### config.mk
export PLATFORM = asap7
export DESIGN_NAME = i2s_rx_capture
export DESIGN_NICKNAME = d
export VERILOG_FILES = /design/src/rtl/i2s_rx_capture.sv
export SDC_FILE = /design/constraint.sdc
export NUM_CORES = 1
export LEC_CHECK = 0
export ABC_AREA = 1
export BUFFER_PORTS_ARGS = -buffer_cell BUFx2_ASAP7_75t_R
export CAP_MARGIN = 20
export CELL_PAD_IN_SITES_DETAIL_PLACEMENT = 0
export CELL_PAD_IN_SITES_GLOBAL_PLACEMENT = 1
export CORE_ASPECT_RATIO = 1.1
export CORE_MARGIN = 1.5
export CORE_UTILIZATION = 54
export CORNER = BC
export CTS_CLUSTER_DIAMETER = 10
export DETAILED_ROUTE_END_ITERATION = 8
export PLACE_DENSITY_LB_ADDON = 0.15
export REMOVE_ABC_BUFFERS = 1
export SLEW_MARGIN = 40
export SYNTH_ARGS = -nofsm -noshare
export SYNTH_HDL_FRONTEND = slang
export SYNTH_SLANG_ARGS = --single-unit
### constraint.sdc
# times in ps, capacitances in fF
create_clock -name clk -period 960 [get_ports clk]
set_input_delay 0 -clock clk [delete_from_list [all_inputs] [get_ports clk]]
set_output_delay 0 -clock clk [all_outputs]
set_load 3 [all_outputs]
### src/rtl/i2s_rx_capture.sv
// i2s_rx_capture: I2S stereo 16-bit capture into a frame FIFO with Wishbone readout.
// Define I2S_RX_OVFCNT_EN to implement the dropped-frame counter at register 3.
module i2s_rx_capture #(
  parameter int unsigned FIFO_AW = 4
) (
  input  logic        clk,
  input  logic        rstn,
  input  logic [31:0] wb_adr_i,
  input  logic [31:0] wb_dat_i,
  output logic [31:0] wb_dat_o,
  input  logic        wb_we_i,
  input  logic [3:0]  wb_sel_i,
  input  logic        wb_stb_i,
  input  logic        wb_cyc_i,
  output logic        wb_ack_o,
  input  logic        i2s_sclk,
  input  logic        i2s_lrclk,
  input  logic        i2s_sdin,
  output logic        fifo_high
);
  localparam int unsigned DEPTH = 1 << FIFO_AW;
  localparam int unsigned PW    = FIFO_AW + 1;
  localparam int unsigned WW    = 16;
  localparam int unsigned CW    = 5;

  logic [2:0]      sclk_q;
  logic [1:0]      lrclk_q;
  logic [1:0]      sdin_q;
  logic            ctrl_en;
  logic [7:0]      thr;
  logic            ovf;
  logic            lr_prev;
  logic            synced;
  logic            left_ok;
  logic [WW-1:0]   shreg;
  logic [WW-1:0]   shreg_nxt;
  logic [WW-1:0]   left_word;
  logic [CW-1:0]   bit_cnt;
  logic [PW-1:0]   wr_ptr;
  logic [PW-1:0]   rd_ptr;
  logic [PW-1:0]   level;
  logic [31:0]     mem [DEPTH];
  logic [31:0]     status_c;
  logic [31:0]     rdata_c;
  logic [15:0]     ovfcnt_c;
  logic            sclk_rise;
  logic            lr_now;
  logic            push_req;
  logic            do_push;
  logic            drop;
  logic            pop;
  logic            empty;
  logic            full;
  logic            wb_req;
  logic            wb_wr;
  logic            wb_rd;
  logic [1:0]      reg_sel;
  logic            unused_ok;

  assign unused_ok = ^{wb_adr_i, wb_sel_i, wb_dat_i};

  // Pad synchronisers; sclk keeps one extra stage for rise detection
  always_ff @(posedge clk) begin
    if (!rstn) begin
      sclk_q  <= '0;
      lrclk_q <= '0;
      sdin_q  <= '0;
    end else begin
      sclk_q  <= {sclk_q[1:0], i2s_sclk};
      lrclk_q <= {lrclk_q[0], i2s_lrclk};
      sdin_q  <= {sdin_q[0], i2s_sdin};
    end
  end

  assign sclk_rise = sclk_q[1] & ~sclk_q[2];
  assign lr_now    = lrclk_q[1];

  // Place the incoming bit MSB first; bits past the 16th are dropped
  always_comb begin
    shreg_nxt = shreg;
    if (bit_cnt < CW'(WW)) shreg_nxt[~bit_cnt[3:0]] = sdin_q[1];
  end

  // The bit on the first rise after an lrclk change is the LSB of the previous word
  assign push_req = ctrl_en & sclk_rise & lr_prev & ~lr_now & left_ok;

  always_ff @(posedge clk) begin
    if (!rstn || !ctrl_en) begin
      lr_prev   <= 1'b0;
      synced    <= 1'b0;
      left_ok   <= 1'b0;
      shreg     <= '0;
      left_word <= '0;
      bit_cnt   <= '0;
    end else if (sclk_rise) begin
      lr_prev <= lr_now;
      if (lr_now != lr_prev) begin
        shreg   <= '0;
        bit_cnt <= '0;
        if (!lr_now) begin
          synced <= 1'b1;
        end else if (synced) begin
          left_word <= shreg_nxt;
          left_ok   <= 1'b1;
        end
      end else begin
        shreg <= shreg_nxt;
        if (bit_cnt < CW'(WW)) bit_cnt <= bit_cnt + CW'(1);
      end
    end
  end

  assign wb_req  = wb_stb_i & wb_cyc_i & ~wb_ack_o;
  assign wb_wr   = wb_req & wb_we_i;
  assign wb_rd   = wb_req & ~wb_we_i;
  assign reg_sel = wb_adr_i[3:2];

  assign level   = wr_ptr - rd_ptr;
  assign empty   = (level == '0);
  assign full    = (level == PW'(DEPTH));
  assign pop     = wb_rd & (reg_sel == 2'd0) & ~empty;
  assign do_push = push_req & (~full | pop);
  assign drop    = push_req & full & ~pop;

  always_ff @(posedge clk) begin
    if (do_push) mem[wr_ptr[FIFO_AW-1:0]] <= {left_word, shreg_nxt};
  end

  // Disabling flushes the FIFO by clearing both pointers
  always_ff @(posedge clk) begin
    if (!rstn || !ctrl_en) begin
      wr_ptr <= '0;
      rd_ptr <= '0;
    end else begin
      if (do_push) wr_ptr <= wr_ptr + PW'(1);
      if (pop)     rd_ptr <= rd_ptr + PW'(1);
    end
  end

  always_ff @(posedge clk) begin
    if (!rstn) begin
      ctrl_en   <= 1'b0;
      thr       <= '0;
      ovf       <= 1'b0;
      fifo_high <= 1'b0;
    end else begin
      if (wb_wr && reg_sel == 2'd2) begin
        ctrl_en <= wb_dat_i[0];
        thr     <= wb_dat_i[15:8];
      end
      if (drop) ovf <= 1'b1;
      else if (wb_wr && reg_sel == 2'd1 && wb_dat_i[2]) ovf <= 1'b0;
      fifo_high <= ctrl_en & (thr != '0) & (8'(level) >= thr);
    end
  end

`ifdef I2S_RX_OVFCNT_EN
  logic [15:0] ovf_cnt;

  // Clear wins over a coincident drop
  always_ff @(posedge clk) begin
    if (!rstn) ovf_cnt <= '0;
    else if (wb_wr && reg_sel == 2'd3) ovf_cnt <= '0;
    else if (drop && ovf_cnt != 16'hFFFF) ovf_cnt <= ovf_cnt + 16'd1;
  end

  assign ovfcnt_c = ovf_cnt;
`else
  assign ovfcnt_c = 16'h0;
`endif

  always_comb begin
    status_c         = '0;
    status_c[0]      = empty;
    status_c[1]      = full;
    status_c[2]      = ovf;
    status_c[3]      = fifo_high;
    status_c[8 +: PW] = level;
  end

  always_comb begin
    rdata_c = '0;
    case (reg_sel)
      2'd0:    if (!empty) rdata_c = mem[rd_ptr[FIFO_AW-1:0]];
      2'd1:    rdata_c = status_c;
      2'd2:    rdata_c = {16'h0, thr, 7'h0, ctrl_en};
      default: rdata_c = {16'h0, ovfcnt_c};
    endcase
  end

  // Single-cycle ack with data registered alongside; data is zero outside a read ack
  always_ff @(posedge clk) begin
    if (!rstn) begin
      wb_ack_o <= 1'b0;
      wb_dat_o <= '0;
    end else begin
      wb_ack_o <= wb_req;
      wb_dat_o <= wb_rd ? rdata_c : 32'h0;
    end
  end

endmodule
### asap7_excerpts/config.mk
# Excerpt of asap7/config.mk
# The design's config.mk overrides what is set with ?=.
export DONT_USE_CELLS          = *x1p*_ASAP7* *xp*_ASAP7*
export DONT_USE_CELLS          += SDF* ICG*
export MIN_ROUTING_LAYER       ?= M2
export MIN_CLK_ROUTING_LAYER   ?= M4
export MAX_ROUTING_LAYER       ?= M7
### asap7_excerpts/tech.lef
# Excerpt of asap7/lef/asap7_tech_1x_201209.lef
LAYER M2
  TYPE ROUTING ;
  DIRECTION HORIZONTAL ;
  WIDTH 0.018 ;
  PITCH 0.045 0.036 ;
END M2
LAYER M3
  TYPE ROUTING ;
  DIRECTION VERTICAL ;
  PITCH 0.036 ;
  WIDTH 0.018 ;
END M3
LAYER M4
  TYPE ROUTING ;
  DIRECTION HORIZONTAL ;
  PITCH 0.048 ;
  WIDTH 0.024 ;
END M4
LAYER M5
  TYPE ROUTING ;
  DIRECTION VERTICAL ;
  PITCH 0.048 ;
  WIDTH 0.024 ;
END M5
LAYER M6
  TYPE ROUTING ;
  DIRECTION HORIZONTAL ;
  PITCH 0.064 ;
  WIDTH 0.032 ;
END M6
LAYER M7
  TYPE ROUTING ;
  DIRECTION VERTICAL ;
  PITCH 0.064 ;
  WIDTH 0.032 ;
  TYPE ROUTING ;
  DIRECTION VERTICAL ;
END M7
# Excerpt of asap7/lef/asap7sc7p5t_28_R_1x_220121a.lef
SITE asap7sc7p5t
  CLASS CORE ;
  SIZE 0.054 BY 0.270 ;
END asap7sc7p5t
### asap7_excerpts/setRC.tcl
# Excerpt of asap7/setRC.tcl
# Resistance in kohm and capacitance in fF, per um of wire. Final timing uses extracted values instead.
set_layer_rc -layer M2 -resistance 4.62311E-02 -capacitance 1.84542E-01
set_layer_rc -layer M3 -resistance 3.63251E-02 -capacitance 1.53955E-01
set_layer_rc -layer M4 -resistance 2.03083E-02 -capacitance 1.89434E-01
set_layer_rc -layer M5 -resistance 1.93005E-02 -capacitance 1.71593E-01
set_layer_rc -layer M6 -resistance 1.18619E-02 -capacitance 1.76146E-01
set_layer_rc -layer M7 -resistance 1.25311E-02 -capacitance 1.47030E-01
set_wire_rc -signal -resistance 3.23151E-02 -capacitance 1.73323E-01
set_wire_rc -clock -resistance 5.13971E-02 -capacitance 1.44549E-01
### asap7_excerpts/cells.lib
/* Parts of the Liberty data used for synthesis and timing (excerpt, values as in the source).
   Cells: for some kinds of gate, the type with the most instances after synthesis of the first run.
   It also covers part of the worst setup path after layout of the first run. Some of that path's
   arcs have their delay table, in full. The other tables are samples, cut to their first index
   points. All files have the units and conditions of the first. Everything else is left out. */
/* asap7/lib/NLDM/asap7sc7p5t_AO_RVT_FF_nldm_211120.lib.gz */
library (asap7sc7p5t_AO_RVT_FF_nldm_211120) {
  delay_model : table_lookup;
  capacitive_load_unit (1,ff);
  leakage_power_unit : "1pW";
  time_unit : "1ps";
  voltage_unit : "1V";
  input_threshold_pct_fall : 50;
  input_threshold_pct_rise : 50;
  nom_temperature : 0;
  nom_voltage : 0.77;
  output_threshold_pct_fall : 50;
  output_threshold_pct_rise : 50;
  slew_lower_threshold_pct_fall : 10;
  slew_lower_threshold_pct_rise : 10;
  slew_upper_threshold_pct_fall : 90;
  slew_upper_threshold_pct_rise : 90;
  operating_conditions (PVT_0P77V_0C) {
    process : 1;
    temperature : 0;
    voltage : 0.77;
  }
  cell (AO21x1_ASAP7_75t_R) {
    area : 0.08748;
    leakage_power () {
      value : 82.0151;
    }
    pin (Y) {
      direction : output;
      function : "(A1 * A2) + (B)";
    }
    pin (A1) {
      direction : input;
      capacitance : 0.620008;
      rise_capacitance : 0.620008;
      fall_capacitance : 0.611597;
    }
    pin (A2) {
      direction : input;
      capacitance : 0.634173;
      rise_capacitance : 0.634173;
      fall_capacitance : 0.634001;
    }
    pin (B) {
      direction : input;
      capacitance : 0.634463;
      rise_capacitance : 0.626818;
      fall_capacitance : 0.634463;
    }
  }
}
/* asap7/lib/NLDM/asap7sc7p5t_INVBUF_RVT_FF_nldm_220122.lib.gz */
library (asap7sc7p5t_INVBUF_RVT_FF_nldm_211120) {
  cell (INVx1_ASAP7_75t_R) {
    area : 0.04374;
    leakage_power () {
      value : 32.6162;
    }
    pin (Y) {
      direction : output;
      function : "!A";
    }
    pin (A) {
      direction : input;
      capacitance : 0.683716;
      rise_capacitance : 0.683678;
      fall_capacitance : 0.683716;
    }
  }
}
/* asap7/lib/NLDM/asap7sc7p5t_SIMPLE_RVT_FF_nldm_211120.lib.gz */
library (asap7sc7p5t_SIMPLE_RVT_FF_nldm_250407) {
  lu_table_template (delay_template_7x7) {
    variable_1 : input_net_transition;
    variable_2 : total_output_net_capacitance;
  }
  cell (NOR2x2_ASAP7_75t_R) {
    area : 0.1458;
    pin (Y) {
      direction : output;
      function : "(!A * !B)";
      timing () {
        related_pin : "B";
        timing_sense : negative_unate;
        timing_type : combinational;
        cell_fall (delay_template_7x7) {
          index_1 ("5, 10, 20, 40, 80, 160, 320");
          index_2 ("1.44, 2.88, 5.76, 11.52, 23.04, 46.08, 92.16");
          values ( \
            "5.86813, 7.70801, 11.1926, 17.9782, 31.4243, 58.2218, 111.784", \
            "7.20706, 9.18673, 12.7118, 19.545, 33.0224, 59.8424, 113.377", \
            "8.93499, 11.553, 15.7468, 22.679, 36.2024, 63.0602, 116.682", \
            "11.2469, 14.6501, 20.1329, 28.7236, 42.6161, 69.531, 123.135", \
            "14.3224, 18.793, 26.023, 37.358, 54.6758, 82.4575, 136.105", \
            "18.4472, 24.3319, 33.7411, 48.7668, 71.5415, 106.529, 162.142", \
            "23.7494, 31.6237, 44.0818, 63.6772, 93.9787, 140.067, 210.148" \
          );
        }
      }
    }
    pin (A) {
      direction : input;
      capacitance : 2.10831;
      rise_capacitance : 2.03878;
      fall_capacitance : 2.10831;
    }
    pin (B) {
      direction : input;
      capacitance : 2.22658;
      rise_capacitance : 2.22658;
      fall_capacitance : 2.22236;
    }
  }
  cell (XOR2x2_ASAP7_75t_R) {
    area : 0.16038;
    pin (Y) {
      direction : output;
      function : "(A * !B) + (!A * B)";
      timing () {
        related_pin : "B";
        timing_sense : non_unate;
        timing_type : combinational;
        cell_rise (delay_template_7x7) {
          index_1 ("5, 10, 20, 40, 80, 160, 320");
          index_2 ("1.44, 2.88, 5.76, 11.52, 23.04, 46.08, 92.16");
          values ( \
            "23.7563, 26.3745, 30.8549, 38.8895, 54.2573, 84.6917, 145.422", \
            "25.3921, 28.0178, 32.4869, 40.5247, 55.8974, 86.3347, 147.082", \
            "28.3523, 30.9757, 35.4471, 43.4804, 58.8523, 89.293, 150.045", \
            "32.7811, 35.3928, 39.8584, 47.8967, 63.2699, 93.7107, 154.458", \
            "39.2371, 41.8523, 46.3264, 54.3679, 69.7531, 100.177, 160.907", \
            "48.7828, 51.403, 55.8866, 63.9474, 79.327, 109.777, 170.522", \
            "63.5591, 66.2051, 70.6985, 78.7952, 94.2042, 124.651, 185.44" \
          );
        }
      }
    }
    pin (A) {
      direction : input;
      capacitance : 0.995826;
      rise_capacitance : 0.918719;
      fall_capacitance : 0.995826;
    }
    pin (B) {
      direction : input;
      capacitance : 1.08174;
      rise_capacitance : 1.08174;
      fall_capacitance : 1.0752;
    }
  }
}
/* asap7/lib/NLDM/asap7sc7p5t_SEQ_RVT_FF_nldm_220123.lib */
library (asap7sc7p5t_SEQ_RVT_FF_nldm_220123) {
  power_lut_template (passive_power_template_7x1) {
    variable_1 : input_transition_time;
  }
  cell (DFFHQNx1_ASAP7_75t_R) {
    area : 0.2916;
    leakage_power () {
      value : 150.698;
    }
    pin (QN) {
      direction : output;
      function : "IQN";
    }
    pin (CLK) {
      direction : input;
      capacitance : 0.52201;
      rise_capacitance : 0.517449;
      fall_capacitance : 0.52201;
      internal_power () {
        when : "(!D * !QN)";
        fall_power (passive_power_template_7x1) {
          index_1 ("5, 10");
          values ( \
            "0.729938, 0.724046" \
          );
        }
      }
    }
    pin (D) {
      direction : input;
      capacitance : 0.62135;
      rise_capacitance : 0.62135;
      fall_capacitance : 0.619256;
    }
    ff (IQN,IQNN) {
      clocked_on : "CLK";
      next_state : "!D";
    }
  }
}
-- Word level (Yosys, flattened, before mapping)
Memory sizes are Yosys's and may differ from the RTL's. A register that Yosys moved wholly into a read port is not among the register bits.
Index checks and enable logic that the tools add are counted.
- register bits after elaboration: 101
- RAM bits: 512
- memories kept: 1
- memories (memory ; depth ; bits a word ; read ports ; clocked after Yosys merged registers in ; write ports ; RTL line ; RTL):
    mem ; 16 ; 32 ; 1 ; 1 ; 1 ; 42 ; logic [31:0] mem [DEPTH];
- $add $sub $neg: 4
- order comparisons: 4
- equality and inequality tests: 4
- muxes and demuxes: 15
- bitwise gates (word level): 25
- reduce and logical (&&, ||, !) cells: 16
- operators with widths (operator ; number):
    $pmux W32 S3 ; 1
    $mux W16 ; 2
    $mux W32 ; 1
    $and A1 B1 Y1 ; 16
    $bwmux W16 ; 1
    $add A5 B1 Y5 const B ; 3
    $mux W5 ; 2
    $ge A5 B8 Y1 ; 1
    $mux W4 ; 2
    $reduce_bool A8 Y1 ; 1
    $not A1 Y1 ; 7
    $eq A5 B5 Y1 const B ; 1
    $logic_not A5 Y1 ; 1
    $lt A4 B5 Y1 const B ; 1
    $lt A5 B5 Y1 const B ; 1
    $mux W1 ; 5
    $sub A5 B5 Y5 ; 1
    $demux W1 S4 ; 1
    $ge A4 B1 Y1 const B ; 1
    $logic_and A1 B1 Y1 ; 4
    $not A4 Y4 ; 1
    $reduce_and A2 Y1 ; 2
    $reduce_and A4 Y1 ; 1
    $reduce_bool A2 Y1 ; 2
    8 further kinds ; 9

-- Depth between registers and ports, before layout
Gate-level depths: netlist of the first run.
- word-level depth: 9
- depth in mapped cells: 15

-- Worst setup path after synthesis of the first run
OpenSTA, ideal clock, no wires.
- path kind: register to register
- start point: register rd_ptr[0]
- end point: memory mem[5][2]
- arrival: 298.6 ps
- data required time: 944.6 ps
- path slack: 645.9 ps
- cell stages (with the launch flop): 16
- path through: DFFHQNx1 INVx1 NAND2x1 INVx1 FAx1 OAI21x1 AOI21x1 XNOR2x2 NAND2x1 OAI21x1 BUFx6f NOR2x2 BUFx12f BUFx12f NAND3x2 NAND2x2
- longest elaborated chain between the ends: 8
- elaborated cells on any way between the ends: 10
- those cells by class: add/sub (1); eq/ne (1); mux (2); bitwise (5); reduce/logical (1)
- ends and longest elaborated chain (element ; RTL line ; RTL):
    start: declaration ; 40 ; logic [PW-1:0] rd_ptr;
    start signal: assignment ; 136 ; if (pop) rd_ptr <= rd_ptr + PW'(1);
    $sub A5 B5 Y5 * ; 118 ; assign level = wr_ptr - rd_ptr;
    $logic_not A5 Y1 ; 119 ; assign empty = (level == '0);
    $not A1 Y1 ; 121 ; assign pop = wb_rd & (reg_sel == 2'd0) & ~empty;
    $and A1 B1 Y1 ; 121 ;
    $or A1 B1 Y1 * ; 122 ; assign do_push = push_req & (~full | pop);
    $and A1 B1 Y1 * ; 122 ;
    $mux W1 * ; 126 ; if (do_push) mem[wr_ptr[FIFO_AW-1:0]] <= {left_word, shreg_nxt};
    $mux W1 (not written as such) * ; 126 ;
    end: declaration ; 42 ;
Mark *: on every way between the ends. The rest lies on a longest branch, timed or not.

-- Worst setup path after layout of the first run
- start point: register wr_ptr[0]
- end point: memory mem[8][29]
- longest elaborated chain between the ends: 8
- elaborated cells on any way between the ends: 10
- those cells by class: add/sub (1); eq/ne (1); mux (2); bitwise (5); reduce/logical (1)
- ends and longest elaborated chain (element ; RTL line ; RTL):
    start: declaration ; 39 ; logic [PW-1:0] wr_ptr;
    start signal: assignment ; 135 ; if (do_push) wr_ptr <= wr_ptr + PW'(1);
    $sub A5 B5 Y5 ; 118 ;
    $logic_not A5 Y1 ; 119 ;
    $not A1 Y1 ; 121 ;
    $and A1 B1 Y1 ; 121 ;
    $or A1 B1 Y1 ; 122 ;
    $and A1 B1 Y1 ; 122 ;
    $mux W1 ; 126 ;
    $mux W1 (not written as such) ; 126 ;
Several ways; a longest one is shown, not always the timed one.

-- The excerpt's cells in the synthesized netlist of the first run
- cells by type (library cell ; number ; total area (um^2)):
    AO21x1 ; 714 ; 62.461
    DFFHQNx1 ; 617 ; 179.917
    INVx1 ; 556 ; 24.319
    XOR2x2 ; 7 ; 1.123
    NOR2x2 ; 3 ; 0.437
    other types (32) ; 2264 ; 244.827
    total ; 4161 ; 513.085

-- Slew, load and delay along the final worst setup path of the first run
Loads are pin plus wire capacitance. Wire resistance can move a delay away from a plain table lookup.
- path kind: register to register
- launch clock arrival: 72.3 ps
- arcs (library cell ; timing arc ; edges ; wire delay to the input (ps) ; input slew (ps) ; load (fF) ; cell delay (ps)):
    DFFHQNx1 ; CLK->QN ; rise->fall ; 0.0 ; 14.8 ; 11.47 ; 67.1
    NAND2x1 ; A->Y ; fall->rise ; 1.6 ; 68.2 ; 1.95 ; 26.8
    INVx1 ; A->Y ; rise->fall ; 0.1 ; 29.4 ; 1.68 ; 12.3
    FAx1 ; CI->CON ; fall->rise ; 0.1 ; 15.4 ; 2.74 ; 27.3
    XOR2x2 ; B->Y ; rise->rise ; 0.2 ; 55.5 ; 2.03 ; 36.3
    NAND2x1 ; B->Y ; rise->fall ; 0.2 ; 11.5 ; 2.34 ; 10.2
    AOI21x1 ; B->Y ; fall->rise ; 0.3 ; 14.6 ; 4.02 ; 18.9
    NAND2x1 ; B->Y ; rise->fall ; 0.4 ; 29.5 ; 1.14 ; 9.8
    OAI21x1 ; A2->Y ; fall->rise ; 0.1 ; 12.8 ; 21.93 ; 59.8
    NOR2x2 ; B->Y ; rise->fall ; 5.8 ; 140.5 ; 31.61 ; 73.3
    BUFx6f ; A->Y ; fall->fall ; 13.5 ; 124.8 ; 79.27 ; 44.8
    NAND3x1 ; A->Y ; fall->rise ; 59.0 ; 191.9 ; 1.13 ; 35.3
    NAND2x1 ; B->Y ; rise->fall ; 0.1 ; 42.2 ; 0.72 ; 9.1
- arrival: 584.8 ps
- data required time: 1026.7 ps
- path slack: 441.9 ps

==> out/metrics.cfg, run 1 <==
[pwr]
powerDensity_nw_per_um2 = 3411
power_frac_clock = 0.455
cell_internal_pwr_mw = 1.428
peakVddDrop_mv = 1.950
p_seq_frac = 0.534
switching_share = 0.2124
pwr-share-comb = 0.011
p_leak_nw = 363.7
power_mw = 1.813
p_switching_mw = 0.3852

[die]
rows = 119
die_w_um = 32.39
io_pins = 110
initial_core_util = 0.5436
dieHeight_um = 35.33
fp.coreArea_um2 = 943.9
die_area_um2 = 1144

[placed_design]
dp_hpwl_um = 6360
gp_congestion = 0.5545
place_worst_setup_slack_ps = 472.2
io_buffers = 53

[clock_tree]
htree_levels = 2
cts_root_buf = BUFx8
worstSkewPairLatency_ps = 73
post-cts-setup-buffers = 0
cts_tree = done
cts.clk_slew.worst_paths_ps = 15
clk_path_buf_depth = 3
cts_resized = 0
cts.sinks = 617
numCtsBuffers = 35
hold_buffers = 96

[logic_synthesis]
avgSynthCellArea_um2 = 0.1233
ys_types = 37
synth_area_um2 = 513.1
synth_top_area_frac = 0.3507
synthTopCellsByArea = DFFHQNx1, AO21x1, NAND3x1
ys_seq_area_frac = 0.3507
ys_seq_elements = 617
yosys_warnings = 1
synthCells = 4161
synth.largest_area_cell = DFFHQNx1

[critical_path]
crit_path_end_kind = register
cp.required_ps = 1027
r2r-end = mem[8][29]
r2r_setup_slack_ps = 442
reg2reg_from = wr_ptr[0]
critPathLaunch = wr_ptr[0]
crit_cells = 12
reg2regPathDepth = 12
critPathMaxStageDelay_ps = 73
cp_slowest_cell = NOR2x2
crit_chain = NAND2x1 > INVx1 > FAx1 > XOR2x2 > NAND2x1 > AOI21x1 > NAND2x1 > OAI21x1 > NOR2x2 > BUFx6f > NAND3x1 > NAND2x1
cp_max_fo = 47
critical_path.most_common_cell = NAND2x1
worst-path-buf-inv = 2
critPathTopFamily = simple AND/OR/NAND/NOR gates
cp.arrival_ps = 585
endpoint = mem[8][29]
worstSetupPathType = register to register
critPathLaunchType = register

[timing]
finalCritPeriodShare = 0.5397
final_hold_viol_count = 0
period_minus_slack_ps = 518.1
maxSlewHeadroom = 0.3548
final_max_slew_viol_count = 0
finalSetupViolations = 0
max_freq_mhz = 1930
grt_setup_unrepaired = false
layout_setup_ws_ps = 441.9
finalClockSkew_ps = 7.584
tightest_slew_ps = 206.5

[run_status]
status = finished clean

[global_route]
grt_max_degree = 107
grt_overflow = 0
grt_pass1_wl_um = 17630
grt_pass1_vias = 30660
track_usage = 0.1222

[drt]
vias = 34547
final_antenna_net_count = 0
wl_um = 11780
vias_per_cell = 7.924
routedWlPerCell_um = 2.701
drt_iter0_drc = 465
drt-pass1-iter-count = 5
drc = 0

[final_layout]
drive_above_1_share = 0.1137
syn_to_final_growth_pct = 3.615
final_net_count = 4113
diodes = 0

[job]
max-cap-violations = 0

[min_path]
worstHoldPathType = input pin to register
hp-start = wb_we_i

[cell families after synthesis]
group / share of synthesized area
AO/OA/AOI/OAI: 0.2560
AND/OR/NAND/NOR: 0.2771
adder cells (fa/ha/maj): 0.0006536
buffers and inverters: 0.1124
flip-flops: 0.3507
XOR/XNOR: 0.003154
[final cells by class]
class	instances	area, µm²
Inverter	561	24.87
Clock inverter	9	1.400
Sequential cell	617	180.0
Timing Repair Buffer	229	25.33
Clock buffer	54	15.06
Multi-Input combinational cell	2592	276.3
Tap cell	298	8.690
Fill cell	5151	412.2
[power by group through the flow]
| stage | logic [mW] | clock network (mW) | registers, mW |
|---|---|---|---|
| after floorplan | 0.00735 | 0 | 1.00 |
| after global placement | 0.0111 | 0 | 1.00 |
| after detailed placement | 0.0111 | 0 | 1.00 |
| after CTS | 0.0188 | 0.829 | 0.970 |
| after global routing | 0.0198 | 0.854 | 0.968 |
| final | 0.0191 | 0.825 | 0.969 |
[routing by layer]
layer / routed length [µm] / part of all wire / global-route usage
M3: 5971 / 0.51 / 0.2634
M7: 0 / 0 / 0
M6: 0 / 0 / 0
M5: 137 / 0.012 / 0.01122
M2: 4733 / 0.40 / 0.2980
M4: 932 / 0.079 / 0.01695
[cells in the mapped netlist]
cell type and instances:
AND2x2 36, AND3x1 99, AO21x1 714, AO22x1 16, AO32x1 1, AOI211x1 2, AOI21x1 21, AOI22x1 8
BUFx12f 13, BUFx2 312, BUFx3 38, BUFx4 6, BUFx4f 6, BUFx5 2, BUFx6f 14, DFFHQNx1 617
FAx1 1, INVx1 556, INVx2 5, MAJx2 1, NAND2x1 524, NAND2x2 11, NAND3x1 379, NAND3x2 10
NOR2x1 141, NOR2x2 3, NOR3x1 1, OA211x2 26, OA21x2 43, OAI21x1 474, OR2x2 3, OR3x1 64
OR4x1 2, OR5x1 2, XNOR2x2 2, XOR2x1 1, XOR2x2 7
[tightest hold or removal path, stage by stage]
cell,delay [ps]
BUFx2,10
BUFx2,13
OR4x1,11
BUFx3,35
AOI21x1,13
[state kept, by name, indices dropped and copies added (netlist names), named ones only]
register   count
left_ok        1
synced         1
mem          512
bit_cnt        5
lr_prev        1
fifo_high      1
sdin_q         2
lrclk_q        2
ctrl_en        1
wb_ack_o       1
left_word     16
wr_ptr         5
ovf            1
shreg         16
wb_dat_o      32
sclk_q         3
rd_ptr         5
thr            8
[placed cells by master (no fill, tap or decap), drive strengths merged]
master	netlist	routed
AO21	714	714
OAI21	474	474
AOI211	2	2
DFFHQN	617	617
CKINVDC	0	2
NAND3	389	389
OR4	2	2
OR3	64	64
AND3	99	99
NOR2	144	144
XOR2	8	8
FA	1	1
AOI21	21	21
AOI22	8	8
BUF	391	283
AO22	16	16
AO32	1	1
OA21	43	43
XNOR2	2	2
MAJ	1	1
OA211	26	26
NAND2	535	535
NOR3	1	1
OR2	3	3
AND2	36	36
INV	561	568
OR5	2	2
[per-stage QoR]
stage	TNS, ps	instances	cell area, µm²	hold slack [ps]	util
2_1_floorplan	-197156	3770	480.0	2.153	-
3_3_place_gp	0	4170	498.9	13.85	0.5286
3_5_place_dp	0	4182	502.4	13.83	0.5323
4_1_cts	0	4341	525.9	0.003872	0.5572
5_1_grt	0	4360	531.6	4.117	0.5633
6_report	0	4360	531.6	5.588	0.5633
[how the worst min path moves through the flow]
stage | endpoint | slack [ps] | cells after the start
final | wb_dat_o[0] | 6 | 5
after global routing | thr[4] | 4 | 7
after CTS | thr[4] | 0.004 | 7
after detailed placement | sdin_q[0] | 14 | 2
after global placement | sdin_q[0] | 14 | 2
after floorplan | lrclk_q[0] | 2 | 1
No activity file was read; power rests on OpenSTA's default activity.
==> run 2: changes to the inputs <==
CORE_UTILIZATION = 45   (was 54)
clock period = 420 ps   (was 960 ps; I/O delays follow)
==> run 2 against run 1 <==
  * Global-route usage shrank 1.2 points
  * Final cell count grew 3.1%
  * Core utilization shrank 8.6 points
  * Maximum frequency grew 34%
  * Sequential power grew 130%
  * Worst hold slack gained 6.4 ps
  * Clock skew grew 0.30 ps
  * Count of clock-buffer cells in the layout grew 2
  * Via count grew 0.39%
  * Sequential cell count is the same
  * Sequential share of layout area shrank 0.44 points
  * First-iteration DRC count grew 40%
  * Critical endpoint is now mem[0][24]
==> out/metrics.cfg, run 2 (synthesized netlist as in run 1, its figures left out) <==
[run_status]
status = finished clean

[clock_tree]
clk_path_buf_depth = 3
htree_levels = 2
worstSkewPairLatency_ps = 74
cts.sinks = 617
numCtsBuffers = 39
cts_tree = done
cts_root_buf = BUFx8
cts.clk_slew.worst_paths_ps = 14
post-cts-setup-buffers = 0

[job]
max-cap-violations = 0

[timing]
tightest_slew_ps = 234.4
maxSlewHeadroom = 0.2676
grt_setup_unrepaired = false
finalCritPeriodShare = 0.9181
period_minus_slack_ps = 385.6
fin_setup_tns_ps = 0
final_hold_viol_count = 0
final_max_slew_viol_count = 0
max_freq_mhz = 2593
finalSetupViolations = 0
finalClockSkew_ps = 7.886

[final_layout]
final_cells = 4493
filler_cell_count = 5970
layout_commonest_cell = AO21x1
diodes = 0
postLayoutCellArea_um2 = 538.6
layout_common_cells = AO21x1, DFFHQNx1, INVx1
drive_above_1_share = 0.1356
utilization = 0.4776
syn_to_final_growth_pct = 4.976
final_net_count = 4214
largest_register_ffs = 512

[critical_path]
worst-path-buf-inv = 3
critPathLaunchType = register
r2r_setup_slack_ps = 34
crit_path_end_kind = register
crit_chain = INVx1 > NAND2x1 > INVx1 > FAx1 > OAI21x1 > AOI21x1 > XNOR2x2 > NAND2x1 > OAI21x1 > BUFx6f > OR3x1 > NAND2x1
critPathTopFamily = simple AND/OR/NAND/NOR gates
reg2regPathDepth = 12
worstSetupPathType = register to register
cp.arrival_ps = 446
r2r-end = mem[0][24]
critPathMaxStageDelay_ps = 49
reg2reg_from = rd_ptr[0]
cp_max_fo = 69
cp_slowest_cell = DFFHQNx1
cp.required_ps = 480
critical_path.most_common_cell = NAND2x1

[die]
dieHeight_um = 38.42
fp.coreArea_um2 = 1128
die_w_um = 35.20
initial_core_util = 0.4550
die_area_um2 = 1352
rows = 130
io_pins = 110

[min_path]
whs_endpoint = wb_ack_o
min_path_cells = 8
hp-start = wb_stb_i
worstHoldPathType = input pin to register

[placed_design]
placed_area_um2 = 512.4
dp_hpwl_um = 7380
dp_cells = 4312
gp_congestion = 0.5527
io_buffers = 53

[drt]
vias = 34681
final_antenna_net_count = 0
drt_iter0_drc = 653
wl_um = 12670
vias_per_cell = 7.719
drc = 0
drt-pass1-iter-count = 7
routedWlPerCell_um = 2.820

[global_route]
grt_overflow = 0
grt_max_degree = 143
grt_pass1_wl_um = 18660
grt_pass1_vias = 31076
track_usage = 0.1104

[pwr]
power_mw = 4.174
peakVddDrop_mv = 4.989
p_leak_nw = 369.1
powerDensity_nw_per_um2 = 7749

## run 2: changes by cell type in the layout (fill, tap and decap cells not counted), moves of 5 or more
cell,previous run,this run
BUFx12f,5,0
BUFx16f,55,42
BUFx2,152,164
BUFx3,32,116
BUFx6f,19,44
INVx5,1,6
## run 2: worst max-delay path by stage
stage              start           to  slack (ps)  cells past startpoint
2_1_floorplan   register  wb_dat_o[0]       -1284                      8
3_3_place_gp   rd_ptr[0]  mem[11][18]          56                     15
3_5_place_dp   rd_ptr[0]  mem[11][27]          52                     13
4_1_cts        rd_ptr[0]  mem[10][18]          52                     15
5_1_grt        rd_ptr[0]    mem[7][5]          32                     15
6_report       rd_ptr[0]   mem[0][24]          34                     12
## run 2: layer usage
metal / vias up / share of wire / wire length [µm] / GRT usage
M2: 19743 / 0.42 / 5364 / 0.2765
M1: 13417 / - / - / -
M6: 0 / 0 / 0 / 0
M4: 122 / 0.067 / 846 / 0.01411
M3: 1399 / 0.50 / 6299 / 0.2311
M5: 0 / 0.012 / 157 / 0.01137
M7: - / 0 / 0 / 0
## run 2: worst min-delay path, stage by stage
cell and delay, ps:
BUFx2 10, BUFx2 12, BUFx2 12, AND3x1 12
BUFx2 13, BUFx2 13, AND2x2 14, BUFx2 12
## run 2: layout make-up
type / instances / area [µm²] / share of cell area
Sequential cell: 617 / 180.0 / 0.3342
Tap cell: 326 / 9.506 / 0.01765
Clock buffer: 56 / 14.54 / 0.02699
Inverter: 561 / 24.83 / 0.04610
Clock inverter: 15 / 2.216 / 0.004115
Timing Repair Buffer: 326 / 31.24 / 0.05801
Multi-Input combinational cell: 2592 / 276.3 / 0.5130
## run 2: report_power, final
group | leakage [nW] | switching, mW | internal [mW]
logic | 255 | 0.0208 | 0.0245
clock network | 15.9 | 0.916 | 0.997
registers | 98.1 | 0.00245 | 2.21
## run 2: through the flow
stage               worst slack, ps  hold WS (ps)
finish                        34.42         11.96
detailed placement            52.37         13.93
global route                  31.74         7.248
floorplan                     -1284         2.153
CTS                           51.83         3.294
global placement              55.81         14.02
## run 2: what timing repair did
item / CTS / global route
gates resized for setup: 0 / 0
hold buffers: 104 / 0
endpoints found under the setup margin: 0 / 0
endpoints found under the hold margin: 61 / 0
